The PDK used here is ASAP7 with modified .lib files: the timing, capacitance and power values were changed, while the .lef, .gds and wire RC files are unchanged. All results below are for the modified .lib, and differ from what the original PDK gives.

**src/rtl/mult_div_unit_if.sv**
```systemverilog
// mult_div_unit_if: request/result bundle between the EX stage and the multiply/divide unit.
interface mult_div_if #(parameter int WIDTH = 32);
  logic             i_start;
  logic [2:0]       i_op;
  logic [WIDTH-1:0] i_a;
  logic [WIDTH-1:0] i_b;
  logic             i_flush;
  logic             o_busy;
  logic             o_done;
  logic             o_dbz;
  logic [WIDTH-1:0] o_hi;
  logic [WIDTH-1:0] o_lo;
  modport master(output i_start, i_op, i_a, i_b, i_flush, input o_busy, o_done, o_dbz, o_hi, o_lo);
  modport slave(input i_start, i_op, i_a, i_b, i_flush, output o_busy, o_done, o_dbz, o_hi, o_lo);
endinterface

```
**src/rtl/mult_div_unit.sv**
```systemverilog
// mult_div_unit: iterative shift-add multiply / restoring divide on magnitudes with HI/LO registers.
module mult_div_unit #(parameter int WIDTH = 32) (
  input logic     clk,
  input logic     rst,
  mult_div_if.slave s
);
  localparam int CW = $clog2(WIDTH + 1);
  typedef enum logic [1:0] {IDLE, RUN, FIX} state_t;
  state_t             r_state;
  logic [CW-1:0]      r_cnt;
  logic [WIDTH-1:0]   r_m, r_hi, r_lo;
  logic [2*WIDTH-1:0] r_acc;
  logic               r_div, r_neg_q, r_neg_r, r_zero, r_busy, r_done, r_dbz;
  logic               w_sgn, w_md;
  logic [WIDTH-1:0]   w_ma, w_mb, w_q, w_r;
  logic [WIDTH:0]     w_sum, w_sh, w_diff;
  logic [2*WIDTH-1:0] w_prod;
  always_comb begin
    w_sgn  = ~s.i_op[0];
    w_md   = ~s.i_op[2];
    w_ma   = (w_sgn && s.i_a[WIDTH-1]) ? -s.i_a : s.i_a;
    w_mb   = (w_sgn && s.i_b[WIDTH-1]) ? -s.i_b : s.i_b;
    w_sum  = {1'b0, r_acc[2*WIDTH-1:WIDTH]} + (r_acc[0] ? {1'b0, r_m} : '0);
    w_sh   = r_acc[2*WIDTH-1:WIDTH-1];
    w_diff = w_sh - {1'b0, r_m};
    w_prod = r_neg_q ? -r_acc : r_acc;
    w_q    = r_neg_q ? -r_acc[WIDTH-1:0] : r_acc[WIDTH-1:0];
    w_r    = r_neg_r ? -r_acc[2*WIDTH-1:WIDTH] : r_acc[2*WIDTH-1:WIDTH];
  end
  // multiply keeps |A| in r_m and shifts |B| out of the low half; divide keeps |B| in r_m
  always_ff @(posedge clk or posedge rst) begin
    if (rst) begin
      r_state <= IDLE;
      r_cnt   <= '0;
      r_m     <= '0;
      r_acc   <= '0;
      r_hi    <= '0;
      r_lo    <= '0;
      r_div   <= 1'b0;
      r_neg_q <= 1'b0;
      r_neg_r <= 1'b0;
      r_zero  <= 1'b0;
      r_busy  <= 1'b0;
      r_done  <= 1'b0;
      r_dbz   <= 1'b0;
    end else begin
      r_done <= 1'b0;
      r_dbz  <= 1'b0;
      case (r_state)
        IDLE: if (s.i_start && !s.i_flush) begin
          if (w_md) begin
            r_div   <= s.i_op[1];
            r_m     <= s.i_op[1] ? w_mb : w_ma;
            r_acc   <= {{WIDTH{1'b0}}, s.i_op[1] ? w_ma : w_mb};
            r_neg_q <= w_sgn && (s.i_a[WIDTH-1] ^ s.i_b[WIDTH-1]);
            r_neg_r <= w_sgn && s.i_a[WIDTH-1];
            r_zero  <= s.i_op[1] && s.i_b == '0;
            r_cnt   <= CW'(WIDTH);
            r_state <= (s.i_op[1] && s.i_b == '0) ? FIX : RUN;
            r_busy  <= 1'b1;
          end else if (!s.i_op[1]) begin
            if (s.i_op[0]) r_lo <= s.i_a;
            else r_hi <= s.i_a;
          end
        end
        RUN: if (s.i_flush) begin
          r_state <= IDLE;
          r_busy  <= 1'b0;
        end else begin
          r_acc   <= !r_div ? {w_sum, r_acc[WIDTH-1:1]} :
                     !w_diff[WIDTH] ? {w_diff[WIDTH-1:0], r_acc[WIDTH-2:0], 1'b1} :
                     {w_sh[WIDTH-1:0], r_acc[WIDTH-2:0], 1'b0};
          r_cnt   <= r_cnt - CW'(1);
          r_state <= (r_cnt == CW'(1)) ? FIX : RUN;
        end
        FIX: begin
          r_state <= IDLE;
          r_busy  <= 1'b0;
          if (!s.i_flush) begin
            r_done <= 1'b1;
            r_dbz  <= r_zero;
            if (!r_zero) begin
              r_hi <= r_div ? w_r : w_prod[2*WIDTH-1:WIDTH];
              r_lo <= r_div ? w_q : w_prod[WIDTH-1:0];
            end
          end
        end
        default: begin
          r_state <= IDLE;
          r_busy  <= 1'b0;
        end
      endcase
    end
  end
  assign s.o_busy = r_busy;
  assign s.o_done = r_done;
  assign s.o_dbz  = r_dbz;
  assign s.o_hi   = r_hi;
  assign s.o_lo   = r_lo;
endmodule
```
**src/flat_wrapper.sv**
```systemverilog
// flat-port wrapper written by rule: the top's interface ports become plain ports
module mult_div_unit_flat 
#(parameter int WIDTH = 32)
  (clk, rst, s_i_start, s_i_op, s_i_a, s_i_b, s_i_flush, s_o_busy, s_o_done, s_o_dbz, s_o_hi, s_o_lo);
  mult_div_if #(.WIDTH(WIDTH)) s_i ();
  input logic clk;
  input logic rst;
  input wire logic [$bits(s_i.i_start)-1:0] s_i_start;
  input wire logic [$bits(s_i.i_op)-1:0] s_i_op;
  input wire logic [$bits(s_i.i_a)-1:0] s_i_a;
  input wire logic [$bits(s_i.i_b)-1:0] s_i_b;
  input wire logic [$bits(s_i.i_flush)-1:0] s_i_flush;
  output wire logic [$bits(s_i.o_busy)-1:0] s_o_busy;
  output wire logic [$bits(s_i.o_done)-1:0] s_o_done;
  output wire logic [$bits(s_i.o_dbz)-1:0] s_o_dbz;
  output wire logic [$bits(s_i.o_hi)-1:0] s_o_hi;
  output wire logic [$bits(s_i.o_lo)-1:0] s_o_lo;
  assign s_i.i_start = s_i_start;
  assign s_i.i_op = s_i_op;
  assign s_i.i_a = s_i_a;
  assign s_i.i_b = s_i_b;
  assign s_i.i_flush = s_i_flush;
  assign s_o_busy = s_i.o_busy;
  assign s_o_done = s_i.o_done;
  assign s_o_dbz = s_i.o_dbz;
  assign s_o_hi = s_i.o_hi;
  assign s_o_lo = s_i.o_lo;
  mult_div_unit #(.WIDTH(WIDTH)) u_core (.clk(clk), .rst(rst), .s(s_i));
endmodule
```
**config.mk**
```make
export PLATFORM = asap7
export DESIGN_NAME = mult_div_unit_flat
export DESIGN_NICKNAME = d
export VERILOG_FILES = /design/src/rtl/mult_div_unit_if.sv /design/src/rtl/mult_div_unit.sv /design/src/flat_wrapper.sv
export SDC_FILE = /design/constraint.sdc
export NUM_CORES = 1
export LEC_CHECK = 0
export ABC_CLOCK_PERIOD_IN_PS = 1340
export BUFFER_PORTS_ARGS = -buffer_cell BUFx4_ASAP7_75t_R
export CORE_MARGIN = 2.5
export CORE_UTILIZATION = 55
export CORNER = TC
export DETAILED_ROUTE_END_ITERATION = 7
export PLACE_DENSITY = 0.75
export RECOVER_POWER = 25
export SYNTH_ARGS = -nofsm -noshare
export SYNTH_HDL_FRONTEND = slang
export SYNTH_SLANG_ARGS = --single-unit
export TC_NLDM_LIB_FILES = /design/modified/asap7sc7p5t_AO_RVT_TT_nldm_211120.lib /design/modified/asap7sc7p5t_INVBUF_RVT_TT_nldm_220122.lib /design/modified/asap7sc7p5t_OA_RVT_TT_nldm_211120.lib /design/modified/asap7sc7p5t_SIMPLE_RVT_TT_nldm_211120.lib /design/modified/asap7sc7p5t_SEQ_RVT_TT_nldm_220123.lib
```
**constraint.sdc**
```tcl
# times in ps, capacitances in fF
create_clock -name clk -period 1340 [get_ports clk]
set_input_delay 268 -clock clk [delete_from_list [all_inputs] [get_ports clk]]
set_output_delay 268 -clock clk [all_outputs]
set_load 1 [all_outputs]
```
**asap7_excerpts/config.mk**
```make
# Excerpt of asap7/config.mk
# A value set with ?= is a default, which the design's own settings replace.
export DONT_USE_CELLS          = *x1p*_ASAP7* *xp*_ASAP7*
export DONT_USE_CELLS          += SDF* ICG*
export IO_PLACER_H             ?= M4
export IO_PLACER_V             ?= M5
export MIN_ROUTING_LAYER       ?= M2
export MIN_CLK_ROUTING_LAYER   ?= M4
export MAX_ROUTING_LAYER       ?= M7
```
**asap7_excerpts/tech.lef**
```lef
# Excerpt of asap7/lef/asap7_tech_1x_201209.lef
LAYER M1
  TYPE ROUTING ;
  DIRECTION VERTICAL ;
  PITCH 0.036 ;
  WIDTH 0.018 ;
END M1
LAYER M2
  TYPE ROUTING ;
  DIRECTION HORIZONTAL ;
  WIDTH 0.018 ;
  PITCH 0.045 0.036 ;
END M2
LAYER M3
  TYPE ROUTING ;
  DIRECTION VERTICAL ;
  PITCH 0.036 ;
  WIDTH 0.018 ;
END M3
LAYER M4
  TYPE ROUTING ;
  DIRECTION HORIZONTAL ;
  PITCH 0.048 ;
  WIDTH 0.024 ;
END M4
LAYER M5
  TYPE ROUTING ;
  DIRECTION VERTICAL ;
  PITCH 0.048 ;
  WIDTH 0.024 ;
END M5
LAYER M6
  TYPE ROUTING ;
  DIRECTION HORIZONTAL ;
  PITCH 0.064 ;
  WIDTH 0.032 ;
END M6
LAYER M7
  TYPE ROUTING ;
  DIRECTION VERTICAL ;
  PITCH 0.064 ;
  WIDTH 0.032 ;
  TYPE ROUTING ;
  DIRECTION VERTICAL ;
END M7
# Excerpt of asap7/lef/asap7sc7p5t_28_R_1x_220121a.lef
SITE asap7sc7p5t
  CLASS CORE ;
  SIZE 0.054 BY 0.270 ;
END asap7sc7p5t
```
**asap7_excerpts/setRC.tcl**
```tcl
# Excerpt of asap7/setRC.tcl
# Resistance in kohm and capacitance in fF, per um of wire. Final timing uses extracted values instead.
set_layer_rc -layer M2 -resistance 4.62311E-02 -capacitance 1.84542E-01
set_layer_rc -layer M3 -resistance 3.63251E-02 -capacitance 1.53955E-01
set_layer_rc -layer M4 -resistance 2.03083E-02 -capacitance 1.89434E-01
set_layer_rc -layer M5 -resistance 1.93005E-02 -capacitance 1.71593E-01
set_layer_rc -layer M6 -resistance 1.18619E-02 -capacitance 1.76146E-01
set_layer_rc -layer M7 -resistance 1.25311E-02 -capacitance 1.47030E-01
set_wire_rc -signal -resistance 3.23151E-02 -capacitance 1.73323E-01
set_wire_rc -clock -resistance 5.13971E-02 -capacitance 1.44549E-01
```
**asap7_excerpts/modified/cells.lib**
```liberty
/* modified .lib: these are not the original PDK's values */
/* Excerpt of the modified library that the flow read. It holds, for a selection of cell families,
   the type with the most instances after synthesis. Some cells of the worst setup path after
   synthesis are included. Delay tables are given for some arcs of that path, cut to the rows and
   columns near its slews and loads. Of an arc's conditions, only those that set its delay on the
   path are kept. Further tables are examples, with their first few index points only. All files
   have the units and conditions of the first. Everything else is left out. */
/* /design/modified/asap7sc7p5t_AO_RVT_TT_nldm_211120.lib (modified) */
library (asap7sc7p5t_AO_RVT_TT_nldm_211120) {
  delay_model : table_lookup;
  capacitive_load_unit (1,ff);
  leakage_power_unit : "1pW";
  time_unit : "1ps";
  voltage_unit : "1V";
  input_threshold_pct_fall : 50;
  input_threshold_pct_rise : 50;
  nom_voltage : 0.7;
  output_threshold_pct_fall : 50;
  output_threshold_pct_rise : 50;
  slew_lower_threshold_pct_fall : 10;
  slew_lower_threshold_pct_rise : 10;
  slew_upper_threshold_pct_fall : 90;
  slew_upper_threshold_pct_rise : 90;
  lu_table_template (delay_template_7x7_x1) {
    variable_1 : input_net_transition;
    variable_2 : total_output_net_capacitance;
  }
  power_lut_template (power_template_7x7_x1) {
    variable_1 : input_transition_time;
    variable_2 : total_output_net_capacitance;
  }
  cell (AO21x1_ASAP7_75t_R) {
    area : 0.08748;
    leakage_power () {
      value : 105.56;
    }
    pin (Y) {
      direction : output;
      function : "(A1 * A2) + (B)";
      max_capacitance : 46.08;
      internal_power () {
        related_pin : "B";
        when : "(!A1 * !A2)";
        rise_power (power_template_7x7_x1) {
          index_1 ("5, 10, 20");
          index_2 ("0.72, 1.44");
          values ( \
            "0.105115, 0.109331", \
            "0.100788, 0.104766", \
            "0.0965494, 0.0999021" \
          );
        }
      }
    }
    pin (A1) {
      direction : input;
      capacitance : 0.478181;
    }
    pin (A2) {
      direction : input;
      capacitance : 0.490217;
    }
    pin (B) {
      direction : input;
      capacitance : 0.490834;
    }
  }
  cell (AO221x1_ASAP7_75t_R) {
    area : 0.1458;
    pin (Y) {
      direction : output;
      function : "(A1 * A2) + (B1 * B2) + (C)";
      max_capacitance : 46.08;
      timing () {
        related_pin : "B1";
        timing_sense : positive_unate;
        timing_type : combinational;
        when : "(A1 * !A2 * B2 * !C)";
        cell_fall (delay_template_7x7_x1) {
          index_1 ("5, 10, 20");
          index_2 ("0.72, 1.44");
          values ( \
            "26.3478, 29.8689", \
            "27.5761, 31.086", \
            "30.1873, 33.6933" \
          );
        }
      }
    }
    pin (A1) {
      direction : input;
      capacitance : 0.405843;
    }
    pin (A2) {
      direction : input;
      capacitance : 0.376341;
    }
    pin (B1) {
      direction : input;
      capacitance : 0.445339;
    }
    pin (B2) {
      direction : input;
      capacitance : 0.41706;
    }
    pin (C) {
      direction : input;
      capacitance : 0.414226;
    }
  }
}
/* /design/modified/asap7sc7p5t_INVBUF_RVT_TT_nldm_220122.lib (modified) */
library (asap7sc7p5t_INVBUF_RVT_TT_nldm_211120) {
  lu_table_template (delay_template_7x7_x1) {
    variable_1 : input_net_transition;
    variable_2 : total_output_net_capacitance;
  }
  cell (BUFx2_ASAP7_75t_R) {
    area : 0.0729;
    leakage_power () {
      value : 70.9415;
    }
    pin (Y) {
      direction : output;
      function : "A";
      max_capacitance : 92.16;
    }
    pin (A) {
      direction : input;
      capacitance : 0.635792;
    }
  }
  cell (BUFx3_ASAP7_75t_R) {
    area : 0.08748;
    pin (Y) {
      direction : output;
      function : "A";
      max_capacitance : 92.16;
      timing () {
        related_pin : "A";
        timing_sense : positive_unate;
        timing_type : combinational;
        cell_fall (delay_template_7x7_x1) {
          index_1 ("10, 20");
          index_2 ("1.44, 2.88, 5.76, 11.52");
          values ( \
            "15.3996, 17.2758, 20.4318, 26.0368", \
            "18.4989, 20.3586, 23.4972, 28.9599" \
          );
        }
      }
    }
    pin (A) {
      direction : input;
      capacitance : 0.749212;
    }
  }
  cell (INVx1_ASAP7_75t_R) {
    area : 0.04374;
    leakage_power () {
      value : 35.2996;
    }
    pin (Y) {
      direction : output;
      function : "!A";
      max_capacitance : 46.08;
      timing () {
        related_pin : "A";
        timing_sense : negative_unate;
        timing_type : combinational;
        cell_rise (delay_template_7x7_x1) {
          index_1 ("5, 10");
          index_2 ("0.72, 1.44, 2.88");
          values ( \
            "5.59479, 7.97141, 12.6162", \
            "7.04648, 9.40888, 14.0234" \
          );
        }
      }
    }
    pin (A) {
      direction : input;
      capacitance : 0.756312;
    }
  }
}
/* /design/modified/asap7sc7p5t_OA_RVT_TT_nldm_211120.lib (modified) */
library (asap7sc7p5t_OA_RVT_TT_nldm_211120) {
  lu_table_template (delay_template_7x7_x1) {
    variable_1 : input_net_transition;
    variable_2 : total_output_net_capacitance;
  }
  cell (OA21x2_ASAP7_75t_R) {
    area : 0.10206;
    leakage_power () {
      value : 106.693;
    }
    pin (Y) {
      direction : output;
      function : "(A1 * B) + (A2 * B)";
      max_capacitance : 92.16;
      timing () {
        related_pin : "A1";
        timing_sense : positive_unate;
        timing_type : combinational;
        cell_rise (delay_template_7x7_x1) {
          index_1 ("5, 10, 20");
          index_2 ("1.44, 2.88");
          values ( \
            "12.4106, 14.5805", \
            "13.3054, 15.4739", \
            "15.2532, 17.3887" \
          );
        }
      }
    }
    pin (A1) {
      direction : input;
      capacitance : 0.643433;
    }
    pin (A2) {
      direction : input;
      capacitance : 0.678474;
    }
    pin (B) {
      direction : input;
      capacitance : 0.664279;
    }
  }
}
/* /design/modified/asap7sc7p5t_SIMPLE_RVT_TT_nldm_211120.lib (modified) */
library (asap7sc7p5t_SIMPLE_RVT_TT_nldm_211120) {
  lu_table_template (delay_template_7x7_x1) {
    variable_1 : input_net_transition;
    variable_2 : total_output_net_capacitance;
  }
  power_lut_template (power_template_7x7_x1) {
    variable_1 : input_transition_time;
    variable_2 : total_output_net_capacitance;
  }
  cell (AND2x2_ASAP7_75t_R) {
    area : 0.08748;
    leakage_power () {
      value : 88.3737;
    }
    pin (Y) {
      direction : output;
      function : "(A * B)";
      max_capacitance : 92.16;
      timing () {
        related_pin : "A";
        timing_sense : positive_unate;
        timing_type : combinational;
        cell_rise (delay_template_7x7_x1) {
          index_1 ("5, 10, 20");
          index_2 ("1.44, 2.88, 5.76");
          values ( \
            "16.8746, 19.9862, 25.3924", \
            "17.9264, 21.0287, 26.4557", \
            "19.9312, 23.0281, 28.4413" \
          );
        }
      }
    }
    pin (A) {
      direction : input;
      capacitance : 0.420494;
    }
    pin (B) {
      direction : input;
      capacitance : 0.4579;
    }
  }
  cell (MAJx2_ASAP7_75t_R) {
    area : 0.13122;
    leakage_power () {
      value : 80.6228;
    }
    pin (Y) {
      direction : output;
      function : "(A * B) + (A * C) + (B * C)";
      max_capacitance : 92.16;
      timing () {
        related_pin : "A";
        timing_sense : positive_unate;
        timing_type : combinational;
        cell_rise (delay_template_7x7_x1) {
          index_1 ("5, 10, 20");
          index_2 ("1.44, 2.88");
          values ( \
            "23.9872, 28.2436", \
            "25.62, 29.868", \
            "29.2005, 33.4319" \
          );
        }
      }
    }
    pin (A) {
      direction : input;
      capacitance : 0.496023;
    }
    pin (B) {
      direction : input;
      capacitance : 0.935999;
    }
    pin (C) {
      direction : input;
      capacitance : 0.795978;
    }
  }
  cell (NAND2x1_ASAP7_75t_R) {
    area : 0.08748;
    leakage_power () {
      value : 41.056;
    }
    pin (Y) {
      direction : output;
      function : "(!A) + (!B)";
      max_capacitance : 46.08;
      timing () {
        related_pin : "B";
        timing_sense : negative_unate;
        timing_type : combinational;
        cell_rise (delay_template_7x7_x1) {
          index_1 ("10, 20");
          index_2 ("0.72, 1.44, 2.88");
          values ( \
            "9.75552, 12.6419, 18.2806", \
            "12.7761, 16.1087, 21.7454" \
          );
        }
      }
    }
    pin (A) {
      direction : input;
      capacitance : 1.01989;
    }
    pin (B) {
      direction : input;
      capacitance : 1.02004;
    }
  }
  cell (NOR2x1_ASAP7_75t_R) {
    area : 0.08748;
    leakage_power () {
      value : 51.6996;
    }
    pin (Y) {
      direction : output;
      function : "(!A * !B)";
      max_capacitance : 46.08;
      timing () {
        related_pin : "B";
        timing_sense : negative_unate;
        timing_type : combinational;
        cell_fall (delay_template_7x7_x1) {
          index_1 ("20, 40");
          index_2 ("0.72, 1.44, 2.88");
          values ( \
            "11.5653, 14.6858, 19.6683", \
            "15.1255, 19.3787, 25.9423" \
          );
        }
      }
    }
    pin (A) {
      direction : input;
      capacitance : 1.23167;
    }
    pin (B) {
      direction : input;
      capacitance : 1.25113;
    }
  }
  cell (OR3x1_ASAP7_75t_R) {
    area : 0.08748;
    leakage_power () {
      value : 42.4782;
    }
    pin (Y) {
      direction : output;
      function : "(A) + (B) + (C)";
      max_capacitance : 46.08;
    }
    pin (A) {
      direction : input;
      capacitance : 0.508698;
    }
    pin (B) {
      direction : input;
      capacitance : 0.475633;
    }
    pin (C) {
      direction : input;
      capacitance : 0.475879;
    }
  }
  cell (OR5x1_ASAP7_75t_R) {
    area : 0.11664;
    pin (Y) {
      direction : output;
      function : "(A) + (B) + (C) + (D) + (E)";
      max_capacitance : 46.08;
      timing () {
        related_pin : "D";
        timing_sense : positive_unate;
        timing_type : combinational;
        cell_fall (delay_template_7x7_x1) {
          index_1 ("10, 20, 40, 80");
          index_2 ("1.44, 2.88");
          values ( \
            "43.3179, 49.5562", \
            "45.0404, 51.3003", \
            "48.1042, 54.3456", \
            "52.8996, 59.2858" \
          );
        }
      }
    }
    pin (A) {
      direction : input;
      capacitance : 0.444328;
    }
    pin (B) {
      direction : input;
      capacitance : 0.403914;
    }
    pin (C) {
      direction : input;
      capacitance : 0.402485;
    }
    pin (D) {
      direction : input;
      capacitance : 0.403027;
    }
    pin (E) {
      direction : input;
      capacitance : 0.435112;
    }
  }
  cell (TIEHIx1_ASAP7_75t_R) {
    area : 0.04374;
    leakage_power () {
      value : 0.508563;
    }
    pin (H) {
      direction : output;
      function : "1";
    }
  }
  cell (XNOR2x2_ASAP7_75t_R) {
    area : 0.16038;
    leakage_power () {
      value : 120.634;
    }
    pin (Y) {
      direction : output;
      function : "(A * B) + (!A * !B)";
      max_capacitance : 92.16;
      internal_power () {
        related_pin : "B";
        when : "!A";
        rise_power (power_template_7x7_x1) {
          index_1 ("5, 10");
          index_2 ("1.44, 2.88, 5.76");
          values ( \
            "0.533763, 0.542307, 0.550702", \
            "0.529448, 0.537637, 0.545725" \
          );
        }
      }
    }
    pin (A) {
      direction : input;
      capacitance : 0.778124;
    }
    pin (B) {
      direction : input;
      capacitance : 0.752278;
    }
  }
  cell (XOR2x1_ASAP7_75t_R) {
    area : 0.17496;
    pin (Y) {
      direction : output;
      function : "(A * !B) + (!A * B)";
      max_capacitance : 46.08;
      timing () {
        related_pin : "B";
        timing_sense : positive_unate;
        timing_type : combinational;
        when : "!A";
        cell_rise (delay_template_7x7_x1) {
          index_1 ("10, 20, 40");
          index_2 ("1.44, 2.88, 5.76");
          values ( \
            "21.401, 26.7134, 37.1136", \
            "23.9695, 29.3702, 39.9101", \
            "27.9726, 33.3326, 44.0098" \
          );
        }
      }
    }
    pin (A) {
      direction : input;
      capacitance : 1.2152;
    }
    pin (B) {
      direction : input;
      capacitance : 1.21806;
    }
  }
}
/* /design/modified/asap7sc7p5t_SEQ_RVT_TT_nldm_220123.lib (modified) */
library (asap7sc7p5t_SEQ_RVT_TT_nldm_220123) {
  lu_table_template (delay_template_7x7) {
    variable_1 : input_net_transition;
    variable_2 : total_output_net_capacitance;
  }
  power_lut_template (passive_power_template_7x1) {
    variable_1 : input_transition_time;
  }
  cell (DFFASRHQNx1_ASAP7_75t_R) {
    area : 0.37908;
    leakage_power () {
      value : 144.278;
    }
    pin (QN) {
      direction : output;
      function : "IQN";
      max_capacitance : 46.08;
      timing () {
        related_pin : "CLK";
        timing_sense : non_unate;
        timing_type : rising_edge;
        cell_rise (delay_template_7x7) {
          index_1 ("5, 10");
          index_2 ("0.72, 1.44, 2.88");
          values ( \
            "52.8246, 58.1668, 66.9516", \
            "54.601, 59.9415, 68.7323" \
          );
        }
      }
    }
    pin (CLK) {
      direction : input;
      capacitance : 0.398093;
      internal_power () {
        when : "(!D * !RESETN * !SETN * !QN)";
        rise_power (passive_power_template_7x1) {
          index_1 ("5, 10");
          values ( \
            "0.19492, 0.192799" \
          );
        }
      }
    }
    pin (D) {
      direction : input;
      capacitance : 0.483044;
    }
    pin (RESETN) {
      direction : input;
      capacitance : 0.636219;
    }
    pin (SETN) {
      direction : input;
      capacitance : 0.928327;
    }
    ff (IQN,IQNN) {
      clear : "!SETN";
      clocked_on : "CLK";
      next_state : "!D";
      preset : "!RESETN";
    }
  }
}
```
The following results are with the modified .lib, not the original.
## Yosys cells after proc, flatten, opt, wreduce, memory -nomap -nowiden

Cells that the tools add are included.

| word-level totals | value |
|---|---|
| logic and storage cells | 101 |
| input port bits | 71 |
| output and inout port bits | 67 |
| register bits after elaboration | 175 |

| operators by class | value |
|---|---|
| mux-type cells | 48 |
| add/sub/neg operators | 8 |
| bitwise logic cells | 3 |
| equal/unequal tests | 13 |
| reductions and logical operators | 16 |

Operators with widths:

| kind | number |
|---|---|
| $mux 32 | 21 |
| $mux 64 | 6 |
| $neg 32->32 | 4 |
| $pmux 32 s2 | 2 |
| $pmux 64 s2 | 1 |
| $neg 64->64 | 1 |
| $add 32x33->33 | 1 |
| $sub 33x32->33 | 1 |
| $logic_not 32->1 | 1 |
| $mux 6 | 3 |
| $ne 2x2->1 const B | 9 |
| $reduce_and 7->1 | 2 |
| $pmux 6 s2 | 1 |
| $mux 2 | 5 |
| $mux 1 | 7 |
| $eq 6x1->1 const B | 1 |
| $reduce_and 3->1 | 2 |
| $sub 6x1->6 const B | 1 |
| $logic_and 1x1->1 | 5 |
| $pmux 2 s2 | 1 |
| $reduce_and 4->1 | 1 |
| $reduce_bool 2->1 | 2 |
| $eq 2x1->1 const B | 1 |
| $eq 2x2->1 const B | 1 |
| other kinds (7) | 8 |

## Logic depth before layout (Yosys ltp)

| logic depth | value |
|---|---|
| depth in word-level cells | 7 |
| mapped depth | 19 |
| depth with buffers taken out | 12 |

## Worst setup path before layout

No wires, ideal clock.

| timing path | value |
|---|---|
| path kind | input port to flip-flop |
| start point | input port s_i_b[4] |
| end point | register u_core.r_acc[25] |
| buffers on the path | 2 |
| data arrival time | 605.4 ps |
| setup slack | 727.0 ps |
| cell stages on the path | 12 |
| library setup time | 7.6 ps |
| path through | OR5x1 > OR4x1 > OR5x1 > OR4x1 > BUFx3 > OR3x1 > NAND2x1 > XOR2x1 > NOR2x1 > AO21x1 > AO221x1 > BUFx3 |

| between the ends | value |
|---|---|
| longest elaborated chain between the ends | 6 |

Ends and longest elaborated chain:

| element | line | RTL |
|---|---|---|
| start, declared | flat_wrapper.sv:11 | `input wire logic [$bits(s_i.i_b)-1:0] s_i_b;` |
| $neg 32->32 | mult_div_unit.sv:22 | `w_mb = (w_sgn && s.i_b[WIDTH-1]) ? -s.i_b : s.i_b;` |
| $mux 32 | mult_div_unit.sv:22 |  |
| $mux 32 | mult_div_unit.sv:54 | `r_acc <= {{WIDTH{1'b0}}, s.i_op[1] ? w_ma : w_mb};` |
| $mux 64 | mult_div_unit.sv:51 | `if (w_md) begin` |
| $mux 64 | mult_div_unit.sv:50 | `IDLE: if (s.i_start && !s.i_flush) begin` |
| $pmux 64 s2 | mult_div_unit.sv:49 | `case (r_state)` |
| end signal, assigned | mult_div_unit.sv:54 |  |
| end signal, assigned | mult_div_unit.sv:70 | `r_acc <= !r_div ? {w_sum, r_acc[WIDTH-1:1]} :` |
| end, declared | mult_div_unit.sv:12 | `logic [2*WIDTH-1:0] r_acc;` |

Every way passes these cells. The select of a mux whose other input is x is not followed.
A chain may end at the register's enable or synchronous reset.

## The excerpt's cells in the synthesized netlist

Instances and area:

| library cell | number | total area (sq um) |
|---|---|---|
| AO21x1 | 250 | 21.870 |
| XNOR2x2 | 243 | 38.972 |
| INVx1 | 188 | 8.223 |
| DFFASRHQNx1 | 175 | 66.339 |
| BUFx2 | 173 | 12.612 |
| OA21x2 | 151 | 15.411 |
| NAND2x1 | 130 | 11.372 |
| AND2x2 | 119 | 10.410 |
| OR3x1 | 102 | 8.923 |
| NOR2x1 | 79 | 6.911 |
| MAJx2 | 42 | 5.511 |
| AO221x1 | 24 | 3.499 |
| OR5x1 | 16 | 1.866 |
| BUFx3 | 2 | 0.175 |
| XOR2x1 | 1 | 0.175 |
| TIEHIx1 | 1 | 0.044 |
| types not in the excerpt (28) | 632 | 74.271 |
| total | 2328 | 286.584 |

## Slew, load and delay along the worst setup path after synthesis

No wires, ideal clock.

| start of the path | value |
|---|---|
| path kind | input port to flip-flop |
| input arrival | 268.0 ps |

Arcs:

| library cell | timing arc | edge in and out | input transition (ps) | output load (fF) | arc delay (ps) | output arrival (ps) |
|---|---|---|---|---|---|---|
| OR5x1 | E->Y | fall->fall | 0.0 | 2.11 | 45.0 | 313.0 |
| OR4x1 | D->Y | fall->fall | 22.6 | 2.98 | 43.9 | 356.8 |
| OR5x1 | D->Y | fall->fall | 25.3 | 2.60 | 50.9 | 407.7 |
| OR4x1 | C->Y | fall->fall | 25.5 | 0.75 | 34.6 | 442.4 |
| BUFx3 | A->Y | fall->fall | 12.3 | 5.73 | 21.1 | 463.5 |
| OR3x1 | C->Y | fall->fall | 14.6 | 1.02 | 27.1 | 490.6 |
| NAND2x1 | B->Y | fall->rise | 12.1 | 1.22 | 12.4 | 503.1 |
| XOR2x1 | B->Y | rise->rise | 18.9 | 2.27 | 26.8 | 529.9 |
| NOR2x1 | B->Y | rise->fall | 26.4 | 0.49 | 11.6 | 541.5 |
| AO21x1 | B->Y | fall->fall | 15.7 | 0.45 | 21.9 | 563.4 |
| AO221x1 | B1->Y | fall->fall | 8.0 | 0.75 | 27.2 | 590.6 |
| BUFx3 | A->Y | fall->fall | 12.2 | 0.48 | 14.8 | 605.4 |

| end of the path | value |
|---|---|
| data arrival time | 605.4 ps |
| data required time | 1332.4 ps |
| setup slack | 727.0 ps |

The following results are with the modified .lib, not the original.
==> impl_metrics.csv <==
group,metric,value,unit
synth,synthesis.area,286.6,sq um
layout,nNetsFinal,2567,
grt,gr-usage-all-layers,12.92,%
routing,dr.pass1.iters,4,
grt,grt_max_degree,108,
timing,tightest_slew,486.6,ps
critical_path,cp_cell_sequence,"BUFx4 > INVx1 > BUFx2",
critical_path,cpMaxStageDelayCell,"BUFx2",
die,initial_core_util,56.12,%
power,power_leakage,140.9,nW
routing,wl_per_cell,3.210,um
routing,drtIter0Drc,585,
timing,skew,11.73,ps
run_status,violations,"max-capacitance violations, max-slew violations",
timing,holdWs,58.42,ps
layout,diodes,0,
routing,detail-route-antenna-nets,0,
critical_path,path_delay_family,"buffers and inverters",
routing,drc,0,
critical_path,reg2reg_to,"u_core.r_acc[52]$_DFFE_PP0P_",
timing,min_period,613.4,ps
critical_path,slowest_delay,180,ps
power,peakVddDrop,1.828,mV
routing,via_count,24315,
die,fp.coreArea,510.7,sq um
layout,final_cell_mix,"250 x AO21x1, 243 x XNOR2x2, 187 x INVx1",
critical_path,endpoint_kind,"asynchronous set/reset pin",
die,rows,83,
die,dieWidth,27.83,um
power,total_power,1.644,mW
timing,finalCritPeriodShare,45.78,%
timing,slew_headroom,-52.07,%
synth,ys_seq_area_share,23.15,%
clock_network,clock_path_buffers,2,
hold_path,holdPathEnd,"u_core.s.o_lo[9]$_DFFE_PP0P_",
critical_path,start_kind,"input pin",
timing,setup_viol,0,
power,p_per_area,5339,mW/mm^2
timing,fin_tns_setup,0,ps
die,io_pins,138,
die,dieArea,774.3,sq um
routing,wirelength,8580,um
synth,synthTopCellsByArea,"DFFASRHQNx1 23%, XNOR2x2 14%, AO21x1 7.6%, OA211x2 5.9%, OA21x2 5.4%",
clock_network,ctsResizeCount,0,
place,placed_area,301.4,sq um
timing,max_freq,1630,MHz
die,die-height,27.83,um
synth,synth_ff_type,"DFFASRHQNx1",
timing,slew_viol_final,214,
synth,yosysTopAreaCellShare,23.15,%
synth,synth-async-reset-ratio,100.0,%
critical_path,required,1433,ps
critical_path,path_buf_inv,3,
layout,final_area,307.9,sq um
clock_network,insertion_delay,79,ps
clock_network,cts_htree_levels,4,
clock_network,cts_made_buffers,17,
clock_network,cts_root_buf,"BUFx8",
clock_network,cts_hold_buf,0,
routing,viasPerCell,9.097,
place,routabilityCongestion,0.6311,
clock_network,post-cts-setup-buffers,0,
hold_path,hp-class,"register to register",
flow_run,drv_cap,1,
timing,final_hold_viol_count,0,
synth,syn_area_per_cell,0.1231,sq um
critical_path,critPathKind,"input pin to asynchronous set/reset pin",
place,place.detailed.hpwl,6376,um
grt,grt_pass1_vias,20759,
hold_path,hold_depth,1,
synth,post_synth_num_cell_types,44,
grt,grt_pass1_wl,12410,um
critical_path,reg2reg_from,"u_core.r_acc[47]$_DFFE_PP0P_",
critical_path,path_max_fanout,107,
critical_path,r2r_slack,793,ps
layout,drive_gt1_share,41.48,%
place,port-buffer-count,137,
synth,ys_seq_elements,175,
synth,syn_inst,2328,
synth,yosysTopAreaCell,"DFFASRHQNx1",
clock_network,clk_pin_slew,12,ps
hold_path,hp-start,"u_core.s.o_lo[9]$_DFFE_PP0P_",
grt,grt_remaining_overflow,0,
run_status,status,"complete, but fails checks",
synth,ys_warn_count,1,
clock_network,clock-sinks,175,
layout,area_delta_synth_final,7.448,%
timing,rsz0062_at_grt,"false",
critical_path,critPathArrivalTime,707,ps
clock_network,cts_tree,"done",
layout,mostFrequentLayoutCell,"AO21x1",
critical_path,rr_worst_depth,10,
## flip-flops by register name, indices dropped and copies added (netlist names)
register	flops
u_core.r_acc	64
u_core.r_cnt	6
u_core.r_div	1
u_core.r_m	32
u_core.r_neg_q	1
u_core.r_neg_r	1
u_core.r_state	2
u_core.r_zero	1
u_core.s.o_busy	1
u_core.s.o_dbz	1
u_core.s.o_done	1
u_core.s.o_hi	32
u_core.s.o_lo	32
## logic make-up after synthesis
| kind of cell | count (synthesis) | synth area share [%] |
|---|---|---|
| other | 1 | 0.01526 |
| AO/OA/AOI/OAI | 761 | 29.55 |
| XOR/XNOR | 274 | 15.34 |
| flip-flops | 175 | 23.15 |
| adder cells (fa/ha/maj) | 44 | 2.066 |
| AND/OR/NAND/NOR | 710 | 22.54 |
| buffers and inverters | 363 | 7.331 |
## metal layers
metal | up-vias | track usage (%) | wire, um
M1 | 8394 | - | -
M2 | 13413 | 29.09 | 2779
M3 | 2273 | 26.26 | 4138
M4 | 229 | 4.112 | 1351
M5 | 6 | 3.308 | 298
M6 | 0 | 0.09421 | 12
M7 | - | 0 | 0
## worst max-delay path by stage
stage / start / end / cells past startpoint
floorplan: s_i_b[4] / u_core.r_acc[25]$_DFFE_PP0P_ / 12
global placement: s_i_b[3] / u_core.r_acc[27]$_DFFE_PP0P_ / 11
detailed placement: s_i_b[4] / u_core.r_acc[27]$_DFFE_PP0P_ / 11
CTS: s_i_a[0] / u_core.r_acc[29]$_DFFE_PP0P_ / 11
global route: rst / u_core.r_acc[45]$_DFFE_PP0P_ / 3
finish: rst / u_core.r_acc[46]$_DFFE_PP0P_ / 3
## where the power goes
group,internal [mW],total (mW),switching (mW)
combinational,0.655,1.15,0.492
sequential,0.184,0.332,0.148
clock,0.0891,0.165,0.0759
## cell type report
type,instances,area [sq um]
clock buffer,18,5.424
clock inverter,14,1.254
fill,2707,202.7
tap,166,4.841
multi-input combinational,1789,199.2
sequential,175,66.34
inverter,188,8.238
timing repair buffer,148,14.99
tie,175,7.655
## cell usage after synthesis, types with 2 or more instances
cell and n:
AO21x1 250, XNOR2x2 243, INVx1 188, DFFASRHQNx1 175, BUFx2 173, OA21x2 151, OA211x2 144, NAND2x1 130
AND2x2 119, OR3x1 102, AND3x1 89, NOR2x1 79, OR2x2 78, AOI21x1 70, MAJx2 42, AND4x1 40
OR4x1 33, XOR2x2 29, AO221x1 24, OAI21x1 21, AND5x1 18, AO32x1 17, OR5x1 16, AO22x1 11
OA22x2 11, AO222x2 10, OA31x2 9, AOI211x1 8, AO33x2 6, OA222x2 6, OAI22x1 6, AOI221x1 5
AO211x2 4, AO31x2 4, NAND3x1 3, NOR3x1 3, BUFx3 2, FAx1 2, OA33x2 2
## metrics by stage
stage / instances / setup WS [ps] / utilization, %
3_3_place_gp: 2641 / 684.2 / 59.01
6_report: 2673 / 726.6 / 60.30
3_5_place_dp: 2641 / 681.2 / 59.01
2_1_floorplan: 2502 / 727.0 / -
5_1_grt: 2673 / 700.8 / 60.30
4_1_cts: 2673 / 752.5 / 60.32
## worst register-to-register path: stages (launching register included)
cell and delay (ps):
DFFASRHQNx1 118, INVx1 38, AND2x2 32, MAJx2 34, AO221x1 37, AO21x1 31
AO221x1 34, OR3x1 82, NAND2x1 66, AND4x1 37, OA31x2 16
(Power assumes the default switching activity.)
